===== config.mk =====
export PLATFORM = asap7
export DESIGN_NAME = move_input_pacer
export DESIGN_NICKNAME = d
export VERILOG_FILES = /design/src/rtl/move_input_pacer.sv
export SDC_FILE = /design/constraint.sdc
export NUM_CORES = 1
export LEC_CHECK = 0
export BUFFER_PORTS_ARGS = -buffer_cell BUFx4_ASAP7_75t_R
export CAP_MARGIN = 40
export CELL_PAD_IN_SITES_DETAIL_PLACEMENT = 0
export CELL_PAD_IN_SITES_GLOBAL_PLACEMENT = 1
export CORE_UTILIZATION = 34
export CORNER = TC
export CTS_CLUSTER_SIZE = 10
export DETAILED_ROUTE_END_ITERATION = 8
export GPL_ROUTABILITY_DRIVEN = 0
export PLACE_DENSITY_LB_ADDON = 0.1
export SLEW_MARGIN = 0
export SYNTH_ARGS = -nofsm -noshare
export SYNTH_HDL_FRONTEND = slang
export SYNTH_SLANG_ARGS = --single-unit

===== constraint.sdc =====
# times in ps, capacitances in fF
create_clock -name clk -period 250 [get_ports clk]
set_input_delay 50 -clock clk [delete_from_list [all_inputs] [get_ports clk]]
set_output_delay 50 -clock clk [all_outputs]
set_load 2 [all_outputs]

===== src/rtl/move_input_pacer.sv =====
// Paddle button conditioner: sync -> debounce -> direction FSM -> one-cycle paced move strobes.
// Optional speed-up after a run of strobes is enabled by defining MOVE_ACCEL_EN.
module move_input_pacer #(
  parameter int DEBOUNCE_CYCLES = 50000,
  parameter int STEP_DIV        = 200000,
  parameter int ACCEL_AFTER     = 8
) (
  input  logic       clk,
  input  logic       reset,
  input  logic       btn_left,
  input  logic       btn_right,
  output logic       left,
  output logic       right,
  output logic       held_left,
  output logic       held_right,
  output logic [1:0] dir_state
);

  localparam int DB_W   = $clog2(DEBOUNCE_CYCLES + 1);
  localparam int PACE_W = $clog2(STEP_DIV);

  typedef enum logic [1:0] {
    IDLE    = 2'd0,
    MOVE_L  = 2'd1,
    MOVE_R  = 2'd2,
    BLOCKED = 2'd3
  } dir_t;

  if (DEBOUNCE_CYCLES < 2 || STEP_DIV < 2 || (STEP_DIV % 2) != 0 || ACCEL_AFTER < 1) begin : g_bad_params
    $error("move_input_pacer: illegal parameter combination");
  end

  logic [1:0]            sync_l_q, sync_r_q;
  logic [1:0]            sync_s;
  logic [1:0][DB_W-1:0]  db_cnt_q, db_cnt_d;
  logic [1:0]            held_q, held_d;
  dir_t                  state_q, state_d;
  logic [PACE_W-1:0]     pace_q, pace_d, pace_lim;
  logic                  left_q, left_d, right_q, right_d;
  logic                  trans, moving, strobe;

  assign sync_s = {sync_r_q[1], sync_l_q[1]};

  // Debounce: held level flips only after DEBOUNCE_CYCLES consecutive disagreeing samples
  always_comb begin
    held_d   = held_q;
    db_cnt_d = '0;
    for (int i = 0; i < 2; i++) begin
      if (sync_s[i] != held_q[i]) begin
        if (db_cnt_q[i] == DB_W'(DEBOUNCE_CYCLES - 1)) held_d[i] = ~held_q[i];
        else                                           db_cnt_d[i] = db_cnt_q[i] + 1'b1;
      end
    end
  end

  // Direction FSM and pacing; strobes key off the next state so leaving a move never strobes
  always_comb begin
    state_d = state_q;
    case (state_q)
      IDLE: begin
        if (held_q[0] && !held_q[1])      state_d = MOVE_L;
        else if (held_q[1] && !held_q[0]) state_d = MOVE_R;
        else if (held_q[0] && held_q[1])  state_d = BLOCKED;
      end
      MOVE_L: begin
        if (!held_q[0] && !held_q[1]) state_d = IDLE;
        else if (held_q[1])           state_d = BLOCKED;
      end
      MOVE_R: begin
        if (!held_q[0] && !held_q[1]) state_d = IDLE;
        else if (held_q[0])           state_d = BLOCKED;
      end
      BLOCKED: begin
        if (held_q[0] && !held_q[1])        state_d = MOVE_L;
        else if (held_q[1] && !held_q[0])   state_d = MOVE_R;
        else if (!held_q[0] && !held_q[1])  state_d = IDLE;
      end
      default: state_d = IDLE;
    endcase

    trans  = (state_d != state_q);
    moving = (state_d == MOVE_L) || (state_d == MOVE_R);
    pace_d = '0;
    strobe = 1'b0;
    if (trans) begin
      strobe = moving;
    end else if (moving) begin
      if (pace_q == pace_lim) strobe = 1'b1;
      else                    pace_d = pace_q + 1'b1;
    end
    left_d  = strobe && (state_d == MOVE_L);
    right_d = strobe && (state_d == MOVE_R);
  end

`ifdef MOVE_ACCEL_EN
  localparam int RUN_W = $clog2(ACCEL_AFTER + 1);
  logic [RUN_W-1:0] run_q, run_d;

  // The entry strobe counts as the first strobe of a run
  always_comb begin
    run_d = run_q;
    if (trans)                                          run_d = strobe ? RUN_W'(1) : '0;
    else if (strobe && run_q != RUN_W'(ACCEL_AFTER))    run_d = run_q + 1'b1;
  end

  assign pace_lim = (run_q == RUN_W'(ACCEL_AFTER)) ? PACE_W'(STEP_DIV / 2 - 1)
                                                   : PACE_W'(STEP_DIV - 1);

  always_ff @(posedge clk) begin
    if (reset) run_q <= '0;
    else       run_q <= run_d;
  end
`else
  assign pace_lim = PACE_W'(STEP_DIV - 1);
`endif

  always_ff @(posedge clk) begin
    if (reset) begin
      sync_l_q <= '0;
      sync_r_q <= '0;
      db_cnt_q <= '0;
      held_q   <= '0;
      state_q  <= IDLE;
      pace_q   <= '0;
      left_q   <= 1'b0;
      right_q  <= 1'b0;
    end else begin
      sync_l_q <= {sync_l_q[0], btn_left};
      sync_r_q <= {sync_r_q[0], btn_right};
      db_cnt_q <= db_cnt_d;
      held_q   <= held_d;
      state_q  <= state_d;
      pace_q   <= pace_d;
      left_q   <= left_d;
      right_q  <= right_d;
    end
  end

  assign left       = left_q;
  assign right      = right_q;
  assign held_left  = held_q[0];
  assign held_right = held_q[1];
  assign dir_state  = state_q;

endmodule


==> reports/results.ini, run 1 <==
[timing]
maxSlewHeadroom_pct=77.4
finClkSkew_ps=3.63
slew_viol_final=0
finalHoldViolations=0
layout_setup_ws_ps=-1.35
fin_crit_sh_pct=101
tightest_slew_ps=72.2
setup_tns_ps=-1.35
fin_crit_ps=251
setup_viol=1
rsz0062_at_grt=yes
fmax_ghz=3.98

[layout]
syn2layout_area_growth_pct=23.9
ff_latch_area_um2=17.5
fillers=592
diodes=0
fin_area_um2=50.3
nets=363
finalNonFillerCells=444
drive_gt1_share_pct=37.1
multi_input_area_um2=20.9

[worst_setup_path]
r2r_end=pace_q[17]$_SDFF_PP0_
critPathLaunchType=flop
crit_path_max_fanout=7
cp.arrival_ps=307
cp-startpoint=pace_q[4]$_SDFF_PP0_
crit_path_end_kind=flop
r2r_cells=5
worstReg2RegStart=pace_q[4]$_SDFF_PP0_
rrSetupSlack_ps=-1
required_ps=306
criticalPathCategory=reg -> reg

[synthesis]
synth_xor_area_share_pct=5.92
avgSynthCellArea_um2=0.137
synthSimpleGateAreaFrac_pct=34.5
ys_ff_latch=60
synthAdderAreaFrac_pct=0
syn_nets=300
ys_warn_count=1
synth_cell_types=24
synth_area_um2=40.6
synth_compound_area_share_pct=10.5
seq_area_frac_synth_pct=43.1
synth_comb_area_leader=simple AND/OR/NAND/NOR gates
netlist_instances=296

[die]
start_util_pct=34.7
die_h_um=12.9
io_pins=10
die-width_um=12.9
design.die.area_um2=167
num_rows=40
core_um2=117

[pwr]
powerDensity_mw_per_mm2=11400
p_total_w=0.000575
ir_worst_vdd_mv=8.25
leakagePower_nw=52.2

[cts]
root_buffer=BUFx4
htree_levels=3
clk_path_buf_depth=2
cts_tree=built
clock_sinks=60
cts_buffers=9
clock_latency_ps=61
clk_pin_slew_ps=21

[detailed_routing]
drt_first_iter_violations=57
via_per_inst=6.24
first_pass_iters=2
antenna_left=0
drc=0
wl_per_cell_um=1.58
route.vias.total=2772
drt-total-wl_um=702

[flow_run]
cap_violations=0

[hold_path]
min-delay-start=reset
holdPathStages=2
hold_end=sync_r_q[1]$_SDFF_PP0_
hold_class=in -> reg

[global_route]
grt_max_degree=19
grt_overflow=0
grt_pass1_vias=2633
grt_first_pass_wirelength_mm=1.16
grtUsageTotal_pct=5.50

[run_status]
violations=negative setup slack
outcome=finished with violations

[place]
placed_cell_area_um2=46.9
port_buffers=9
dp.final_hpwl_um=506
dpl.cell_count=416

## routing by layer
layer	track usage [%]	wire length (um)	part of all wire (%)
M7	0	0	0
M3	10.9	346	49
M5	2.66	23	3.3
M2	11.8	308	44
M6	0	0	0
M4	1.64	24	3.4
## registers in the layout, summed over array words and instances (netlist names)
register	cells
sync_r_q	2
dir_state	2
left	1
sync_l_q	2
right	1
pace_q	18
held_q	2
db_cnt_q	32
## stage by stage
| stage | utilization (%) | worst slack (ps) | hold WS [ps] |
|---|---|---|---|
| 6_report | 42.9 | -1.35 | 6.81 |
| 5_1_grt | 42.9 | -7.80 | 2.23 |
| 4_1_cts | 42.6 | -0.946 | 3.61 |
| 3_5_place_dp | 40.0 | -5.71 | 49.1 |
| 3_3_place_gp | 40.0 | -4.01 | 49.1 |
| 2_1_floorplan | - | -28.2 | 45.5 |
## cell usage after synthesis
| library cell | number | share of area [%] |
|---|---|---|
| BUFx3 | 2 | 0.43 |
| XNOR2x2 | 5 | 2.0 |
| INVx1 | 22 | 2.4 |
| OR5x1 | 9 | 2.6 |
| NAND2x1 | 22 | 4.7 |
| XOR2x2 | 10 | 3.9 |
| OAI21x1 | 17 | 4.9 |
| OR3x1 | 18 | 3.9 |
| AO21x1 | 2 | 0.43 |
| AO31x2 | 1 | 0.57 |
| NOR2x1 | 5 | 1.1 |
| OA211x2 | 7 | 2.0 |
| AND4x1 | 11 | 2.8 |
| DFFHQNx1 | 60 | 43 |
| AND5x1 | 1 | 0.29 |
| BUFx6f | 3 | 1.1 |
| AND3x1 | 34 | 7.3 |
| OR2x2 | 9 | 1.9 |
| AND2x2 | 9 | 1.9 |
| BUFx2 | 12 | 2.2 |
| OA31x2 | 3 | 1.6 |
| NOR3x1 | 3 | 1.2 |
| OA21x2 | 4 | 1.0 |
| OR4x1 | 27 | 6.8 |
## logic make-up (layout without fill, tap and decap cells)
| logic type | after synthesis | in the layout |
|---|---|---|
| AOI/OAI and AO/OA | 34 | 34 |
| DFF | 60 | 60 |
| buffers and inverters | 39 | 107 |
| and+or+nand+nor | 148 | 148 |
| xor gates and xnor gates | 15 | 15 |
## worst max path at each step
stage / to / slack [ps] / cells past startpoint
floorplan: pace_q[17]$_SDFF_PP0_ / -28 / 7
global placement: pace_q[9]$_SDFF_PP0_ / -4 / 4
detailed placement: pace_q[9]$_SDFF_PP0_ / -6 / 4
CTS: pace_q[17]$_SDFF_PP0_ / -0.9 / 5
global route: pace_q[17]$_SDFF_PP0_ / -8 / 5
finish: pace_q[17]$_SDFF_PP0_ / -1 / 5
## cell type report
class                           instances  share of cell area (%)
Timing Repair Buffer                   69                    12.6
Clock buffer                           16                    4.60
Sequential cell                        60                    34.8
Tap cell                               80                    4.63
Multi-Input combinational cell        197                    41.4
Inverter                               22                    1.94
## cell usage in the layout, fill, tap and decap left out, types with 10 or more instances in the layout
cell and n:
DFFHQNx1 59, OR3x1 18, NAND2x1 22, OAI21x1 17, AND3x1 34, BUFx4 18
AND4x1 11, OR4x1 27, BUFx3 57, INVx1 21, XOR2x2 10
## worst max-delay path, stage by stage, from the launching register on
cell and delay, ps:
DFFHQNx1 54, OR5x1 67, OR3x1 43, BUFx6f 25, OA31x2 25, OA211x2 31
## power breakdown
group / switching, W / internal (W)
registers: 0.000000748 / 0.000284
clock network: 0.000105 / 0.000176
logic: 0.00000409 / 0.00000521
total: 0.000110 / 0.000465
## timing repair
| action | CTS | global route |
|---|---|---|
| endpoints found under the setup margin | 7 | 23 |
| pin swaps | 3 | 7 |
| hold buffers | 0 | 0 |
| resized for setup | 1 | 1 |
| setup buffers | 8 | 4 |
No activity file was read; power rests on OpenSTA's default activity.
==> inputs of run 2 (changes only) <==
Settings changed: CORE_MARGIN set to 3.
==> run 2 against run 1 <==
Against the previous run:
- the run now ends clean
- non-clock buffer count grew 1
- die area grew 71%
- flip-flop and latch count stayed put
- wire length grew 6.6%
- fmax is 0.66% higher
- sequential share of layout area rose by 0.18 points
- hold slack got worse by 0.69 ps
- largest power group unchanged
- critical path depth stayed put
- first-iteration DRC count is 16% lower
- combinational power increased by 8%
- register-to-register slack gained 2 ps
- cell count down 0.23%
==> reports/results.ini, run 2 (synthesis results as in run 1) <==
[global_route]
grt_pass1_vias=2635  ; was 2,633
grt_overflow=0  ; unchanged
grt_max_degree=19  ; unchanged
grtUsageTotal_pct=3.31  ; was 5.50%
grt_first_pass_wirelength_mm=1.21  ; was 1.16 mm

[detailed_routing]
dr_wl_m4_um=35  ; was 24 um
highest_layer=M5  ; unchanged
drt-total-wl_um=748  ; was 702 um
drt_first_iter_violations=48  ; was 57
antenna_left=0  ; unchanged
wl_m2_um=327  ; was 308 um
route.vias.total=2783  ; was 2,772
wl_m3_um=360  ; was 346 um
first_pass_iters=3  ; was 2
drc=0  ; unchanged
via_per_inst=6.28  ; was 6.24
wl_per_cell_um=1.69  ; was 1.58 um

[worst_setup_path]
required_ps=306  ; about the same
cp_slowest_stage_delay_ps=62  ; was 67 ps
criticalPathCategory=reg -> reg  ; unchanged
crit_path_end_kind=flop  ; unchanged
worstPathCellList=OR5x1 > OR3x1 > BUFx6f > OA31x2 > OA211x2  ; unchanged
crit_slowest_cell=OR5x1  ; unchanged
critPathTopFamily=simple AND/OR/NAND/NOR gates  ; unchanged
critical_path_buf_inv_count=1  ; unchanged
critPathLaunchType=flop  ; unchanged
cp.arrival_ps=305  ; was 307 ps
crit_path_max_fanout=6  ; was 7

[layout]
largest_register_ffs=32  ; unchanged
ff_latch_area_um2=17.5  ; unchanged
multi_input_area_um2=21.1  ; was 20.9 um2
top_regs=db_cnt_q x32, pace_q x18  ; unchanged
final_cell_mix=DFFHQNx1 (59), BUFx3 (53), AND3x1 (34), OR4x1 (26), NAND2x1 (22)  ; was DFFHQNx1 (59), BUFx3 (57), AND3x1 (34), OR4x1 (27), NAND2x1 (22)
nets=364  ; was 363
finalNonFillerCells=443  ; was 444
syn2layout_area_growth_pct=23.3  ; was 23.9%
fillers=587  ; was 592
diodes=0  ; unchanged
drive_gt1_share_pct=37.8  ; was 37.1%
layout_commonest_cell=DFFHQNx1  ; unchanged
post-route-util_pct=43.6  ; was 42.9%
top_register=db_cnt_q  ; unchanged

[flow_run]
cap_violations=0  ; unchanged

[hold_path]
hold_class=in -> reg  ; unchanged

[timing]
maxSlewHeadroom_pct=74.8  ; was 77.4%
whs_ps=6.11  ; was 6.81 ps
setup_viol=0  ; was 1
finalHoldViolations=0  ; unchanged
slew_viol_final=0  ; unchanged
fin_crit_sh_pct=99.9  ; was 101%
tightest_slew_ps=80.7  ; was 72.2 ps
setup_tns_ps=0  ; was -1.35 ps
rsz0062_at_grt=yes  ; unchanged
finClkSkew_ps=3.75  ; was 3.63 ps
fin_crit_ps=250  ; was 251 ps
fmax_ghz=4.00  ; was 3.98 GHz

[die]
core_um2=115  ; was 117 um2
num_rows=39  ; was 40
design.die.area_um2=287  ; was 167 um2
io_pins=10  ; unchanged
start_util_pct=35.4  ; was 34.7%
die_h_um=16.9  ; was 12.9 um
die-width_um=16.9  ; was 12.9 um

[cts]
clock_latency_ps=62  ; was 61 ps
clock_sinks=60  ; unchanged
root_buffer=BUFx4  ; unchanged
cts_hold_repair.buffers=0  ; unchanged
clk_path_buf_depth=2  ; unchanged
cts_buffers=9  ; unchanged
htree_levels=3  ; unchanged
clk_pin_slew_ps=20  ; was 21 ps
cts_tree=built  ; unchanged

[pwr]
p_total_w=0.000491  ; was 0.000575 W
ir_worst_vdd_mv=4.06  ; was 8.25 mV
leakagePower_nw=52.2  ; about the same
powerDensity_mw_per_mm2=9800  ; was 11,400 mW/mm2

[place]
dp.final_hpwl_um=529  ; was 506 um
dpl.cell_count=413  ; was 416
port_buffers=9  ; unchanged

[run_status]
outcome=finished clean  ; was finished with violations

==> run 2: timing repair <==
action,4_1_cts,5_1_grt
gates cloned,0,1
resized for setup,2,9
pin swaps,6,13
setup endpoints to repair,9,35
setup buffers,10,3
==> run 2: worst paths after layout <==
kind	startpoint	end	slack (ps)	cells after the start
worst min register to register	sync_l_q[0]$_SDFF_PP0_	sync_l_q[1]$_SDFF_PP0_	47	1
worst max register to register	pace_q[1]$_SDFF_PP0_	pace_q[17]$_SDFF_PP0_	0.3	5
worst max-delay path	pace_q[1]$_SDFF_PP0_	pace_q[17]$_SDFF_PP0_	0.3	5
worst min-delay path	reset	sync_r_q[1]$_SDFF_PP0_	6	2
==> run 2: worst register-to-register path: cells and delay by family, from the launching register on <==
kind	cells	stage delay (ps)
AND/OR/NAND/NOR	2	108
flip-flops	1	54
buffers and inverters	1	27
AO/OA/AOI/OAI	2	56
==> run 2: through the flow <==
step / worst slack (ps) / instance area (um2)
after floorplan: -28.2 / 40.9
after CTS: -5.92 / 49.5
final: 0.291 / 50.1
after global routing: -5.69 / 50.1
after global placement: -10.7 / 46.9
after detailed placement: -13.5 / 46.9
==> run 2: cell type report <==
class	instances	area share, %
Clock buffer	15	2.88
Multi-Input combinational cell	197	42.1
Sequential cell	60	35.0
Clock inverter	1	0.146
Inverter	22	1.95
Timing Repair Buffer	70	13.4
Tap cell	78	4.54
==> run 2: where the power goes <==
part           leakage, nW  internal, W  switching (W)
registers             13.2     0.000284    0.000000654
logic                 37.3   0.00000567     0.00000439
clock network         1.70    0.0000960       0.000100
==> run 2: layer usage <==
metal,vias up,global-route usage (%)
M2,1507,7.29
M6,0,0
M5,0,1.61
M1,1185,-
M4,19,1.27
M3,72,6.04
M7,-,0
==> inputs of run 3 (changes only) <==
Settings changed: RECOVER_POWER set to 100.
==> run 3 against run 2 <==
Against the previous run:
- die area stayed put
- clock power hardly changed
- utilization is 0.13 points lower
- via count is 0.40% lower
- hold slack hardly changed
- non-clock buffer count stayed put
- global-route usage stayed put
- first-iteration DRC count is 15% lower
- clock skew hardly changed
- critical path type unchanged
- critical endpoint unchanged
==> reports/results.ini, run 3 (synthesis results as in run 1) <==
[run_status]
outcome=finished clean  ; unchanged

[layout]
final_cell_mix=DFFHQNx1 (59), BUFx3 (48), AND3x1 (34), OR4x1 (26)  ; was DFFHQNx1 (59), BUFx3 (53), AND3x1 (34), OR4x1 (26), NAND2x1 (22)
multi_input_area_um2=21.0  ; was 21.1 um2
fillers=592  ; was 587
top_register=db_cnt_q  ; unchanged
nets=364  ; unchanged
ff_latch_area_um2=17.5  ; unchanged
layout_commonest_cell=DFFHQNx1  ; unchanged
fin_area_um2=49.9  ; was 50.1 um2
drive_gt1_share_pct=37.5  ; was 37.8%
largest_register_ffs=32  ; unchanged
diodes=0  ; unchanged
syn2layout_area_growth_pct=22.9  ; was 23.3%
finalNonFillerCells=443  ; unchanged
top_regs=db_cnt_q x32, pace_q x18  ; unchanged

[worst_setup_path]
cp.arrival_ps=305  ; about the same
crit_slowest_cell=OR5x1  ; unchanged
worstPathCellList=OR5x1 > OR3x1 > BUFx6f > OA31x2 > OA211x2  ; unchanged
crit_path_end_kind=flop  ; unchanged
worstReg2RegStart=pace_q[1]$_SDFF_PP0_  ; unchanged
cp_slowest_stage_delay_ps=62  ; about the same
critPathLaunchType=flop  ; unchanged
rrSetupSlack_ps=0.1  ; was 0.3 ps
required_ps=306  ; about the same
crit_path_max_fanout=6  ; unchanged
criticalPathCategory=reg -> reg  ; unchanged
r2r_cells=5  ; unchanged
r2r_end=pace_q[17]$_SDFF_PP0_  ; unchanged

[die]
die-width_um=16.9  ; unchanged
die_h_um=16.9  ; unchanged
core_um2=115  ; unchanged
start_util_pct=35.4  ; unchanged
io_pins=10  ; unchanged
design.die.area_um2=287  ; unchanged
num_rows=39  ; unchanged

[detailed_routing]
drt_first_iter_violations=41  ; was 48
wl_per_cell_um=1.68  ; was 1.69 um
antenna_left=0  ; unchanged
via_per_inst=6.26  ; was 6.28
first_pass_iters=3  ; unchanged
drc=0  ; unchanged
route.vias.total=2772  ; was 2,783
drt-total-wl_um=746  ; was 748 um

[hold_path]
hold_end=sync_r_q[1]$_SDFF_PP0_  ; unchanged
hold_class=in -> reg  ; unchanged
holdPathStages=2  ; unchanged
min-delay-start=reset  ; unchanged

[cts]
clock_latency_ps=62  ; about the same
cts_tree=built  ; unchanged
cts_buffers=9  ; unchanged
clock_sinks=60  ; unchanged
root_buffer=BUFx4  ; unchanged
clk_pin_slew_ps=20  ; about the same
htree_levels=3  ; unchanged
clk_path_buf_depth=2  ; unchanged

[pwr]
p_switching_w=0.000105  ; about the same
powerDensity_mw_per_mm2=9820  ; was 9800 mW/mm2
swShare_pct=21.4  ; about the same
ir_worst_vdd_mv=4.07  ; was 4.06 mV
combinationalPowerShare_pct=2.0  ; was 2.1%
seqPwrFrac_pct=58.0  ; about the same
p_int_w=0.000385  ; was 0.000386 W
clock_power_share_pct=40.0  ; about the same
leakagePower_nw=51.7  ; was 52.2 nW
p_total_w=0.000490  ; was 0.000491 W

[flow_run]
cap_violations=0  ; unchanged

[place]
dpl.cell_count=413  ; unchanged
port_buffers=9  ; unchanged
preCtsSetupSlack_ps=-13.5  ; unchanged
placed_cell_area_um2=46.9  ; unchanged
dp.final_hpwl_um=529  ; unchanged

[timing]
layout_setup_ws_ps=0.128  ; was 0.291 ps
slew_viol_final=0  ; unchanged
finClkSkew_ps=3.78  ; was 3.75 ps
fin_crit_ps=250  ; about the same
whs_ps=6.11  ; about the same
maxSlewHeadroom_pct=74.8  ; about the same
fmax_ghz=4.00  ; about the same
rsz0062_at_grt=yes  ; unchanged
fin_crit_sh_pct=99.9  ; about the same
setup_viol=0  ; unchanged
finalHoldViolations=0  ; unchanged
tightest_slew_ps=80.8  ; was 80.7 ps

[global_route]
grtUsageTotal_pct=3.31  ; unchanged
grt_max_degree=19  ; unchanged
grt_first_pass_wirelength_mm=1.21  ; unchanged
grt_pass1_vias=2635  ; unchanged
grt_overflow=0  ; unchanged

## run 3: worst max-delay path, delay by kind of cell, from the launching register on
kind                   cells  cell delay [ps]
AO/OA/AOI/OAI              2               55
buffers and inverters      1               26
flip-flops                 1               54
AND/OR/NAND/NOR            2              107
## run 3: per-layer routing
layer | track usage (%) | up-vias | routed length (um) | part of all wire, %
M7 | 0 | - | 0 | 0
M6 | 0 | 0 | 0 | 0
M5 | 1.61 | 0 | 24 | 3.2
M4 | 1.27 | 19 | 40 | 5.4
M3 | 6.04 | 75 | 357 | 48
M2 | 7.29 | 1493 | 322 | 43
M1 | - | 1185 | - | -
## run 3: power groups by stage
| stage | registers, W | logic, W | clock network [W] |
|---|---|---|---|
| 3_5_place_dp | 0.000296 | 0.00000877 | 0 |
| 5_1_grt | 0.000284 | 0.0000102 | 0.000212 |
| 4_1_cts | 0.000285 | 0.00000973 | 0.000202 |
| 6_report | 0.000285 | 0.00000972 | 0.000196 |
| 3_3_place_gp | 0.000296 | 0.00000887 | 0 |
| 2_1_floorplan | 0.000296 | 0.00000504 | 0 |
## run 3: worst max-delay path by stage
stage                      startpoint                 endpoint  slack [ps]  cells after the start
2_1_floorplan    pace_q[0]$_SDFF_PP0_    pace_q[17]$_SDFF_PP0_         -28                      7
3_3_place_gp   db_cnt_q[2]$_SDFF_PP0_  db_cnt_q[13]$_SDFF_PP0_         -11                      4
3_5_place_dp   db_cnt_q[2]$_SDFF_PP0_  db_cnt_q[13]$_SDFF_PP0_         -14                      4
4_1_cts        db_cnt_q[2]$_SDFF_PP0_  db_cnt_q[13]$_SDFF_PP0_          -6                      4
5_1_grt          pace_q[3]$_SDFF_PP0_    pace_q[17]$_SDFF_PP0_          -6                      5
6_report         pace_q[1]$_SDFF_PP0_    pace_q[17]$_SDFF_PP0_         0.1                      5
## run 3: final cells by class
cell class	count	area share [%]
timing repair buffer	70	13.3
multi-input combinational	197	42.1
inverter	22	1.93
clock buffer	15	2.89
tap	78	4.55
clock inverter	1	0.146
sequential	60	35.1
## run 3: what timing repair did
item	in CTS	in global routing
gates cloned	0	1
pin swaps	6	13
hold buffers	0	0
gates resized for setup	2	9
setup endpoints to repair	9	35
setup buffers	10	3
## run 3: through the flow
stage | TNS [ps] | util, %
floorplan | -355 | -
CTS | -6.42 | 43.1
finish | 0 | 43.5
global route | -86.5 | 43.5
global placement | -26.1 | 40.8
detailed placement | -33.0 | 40.8
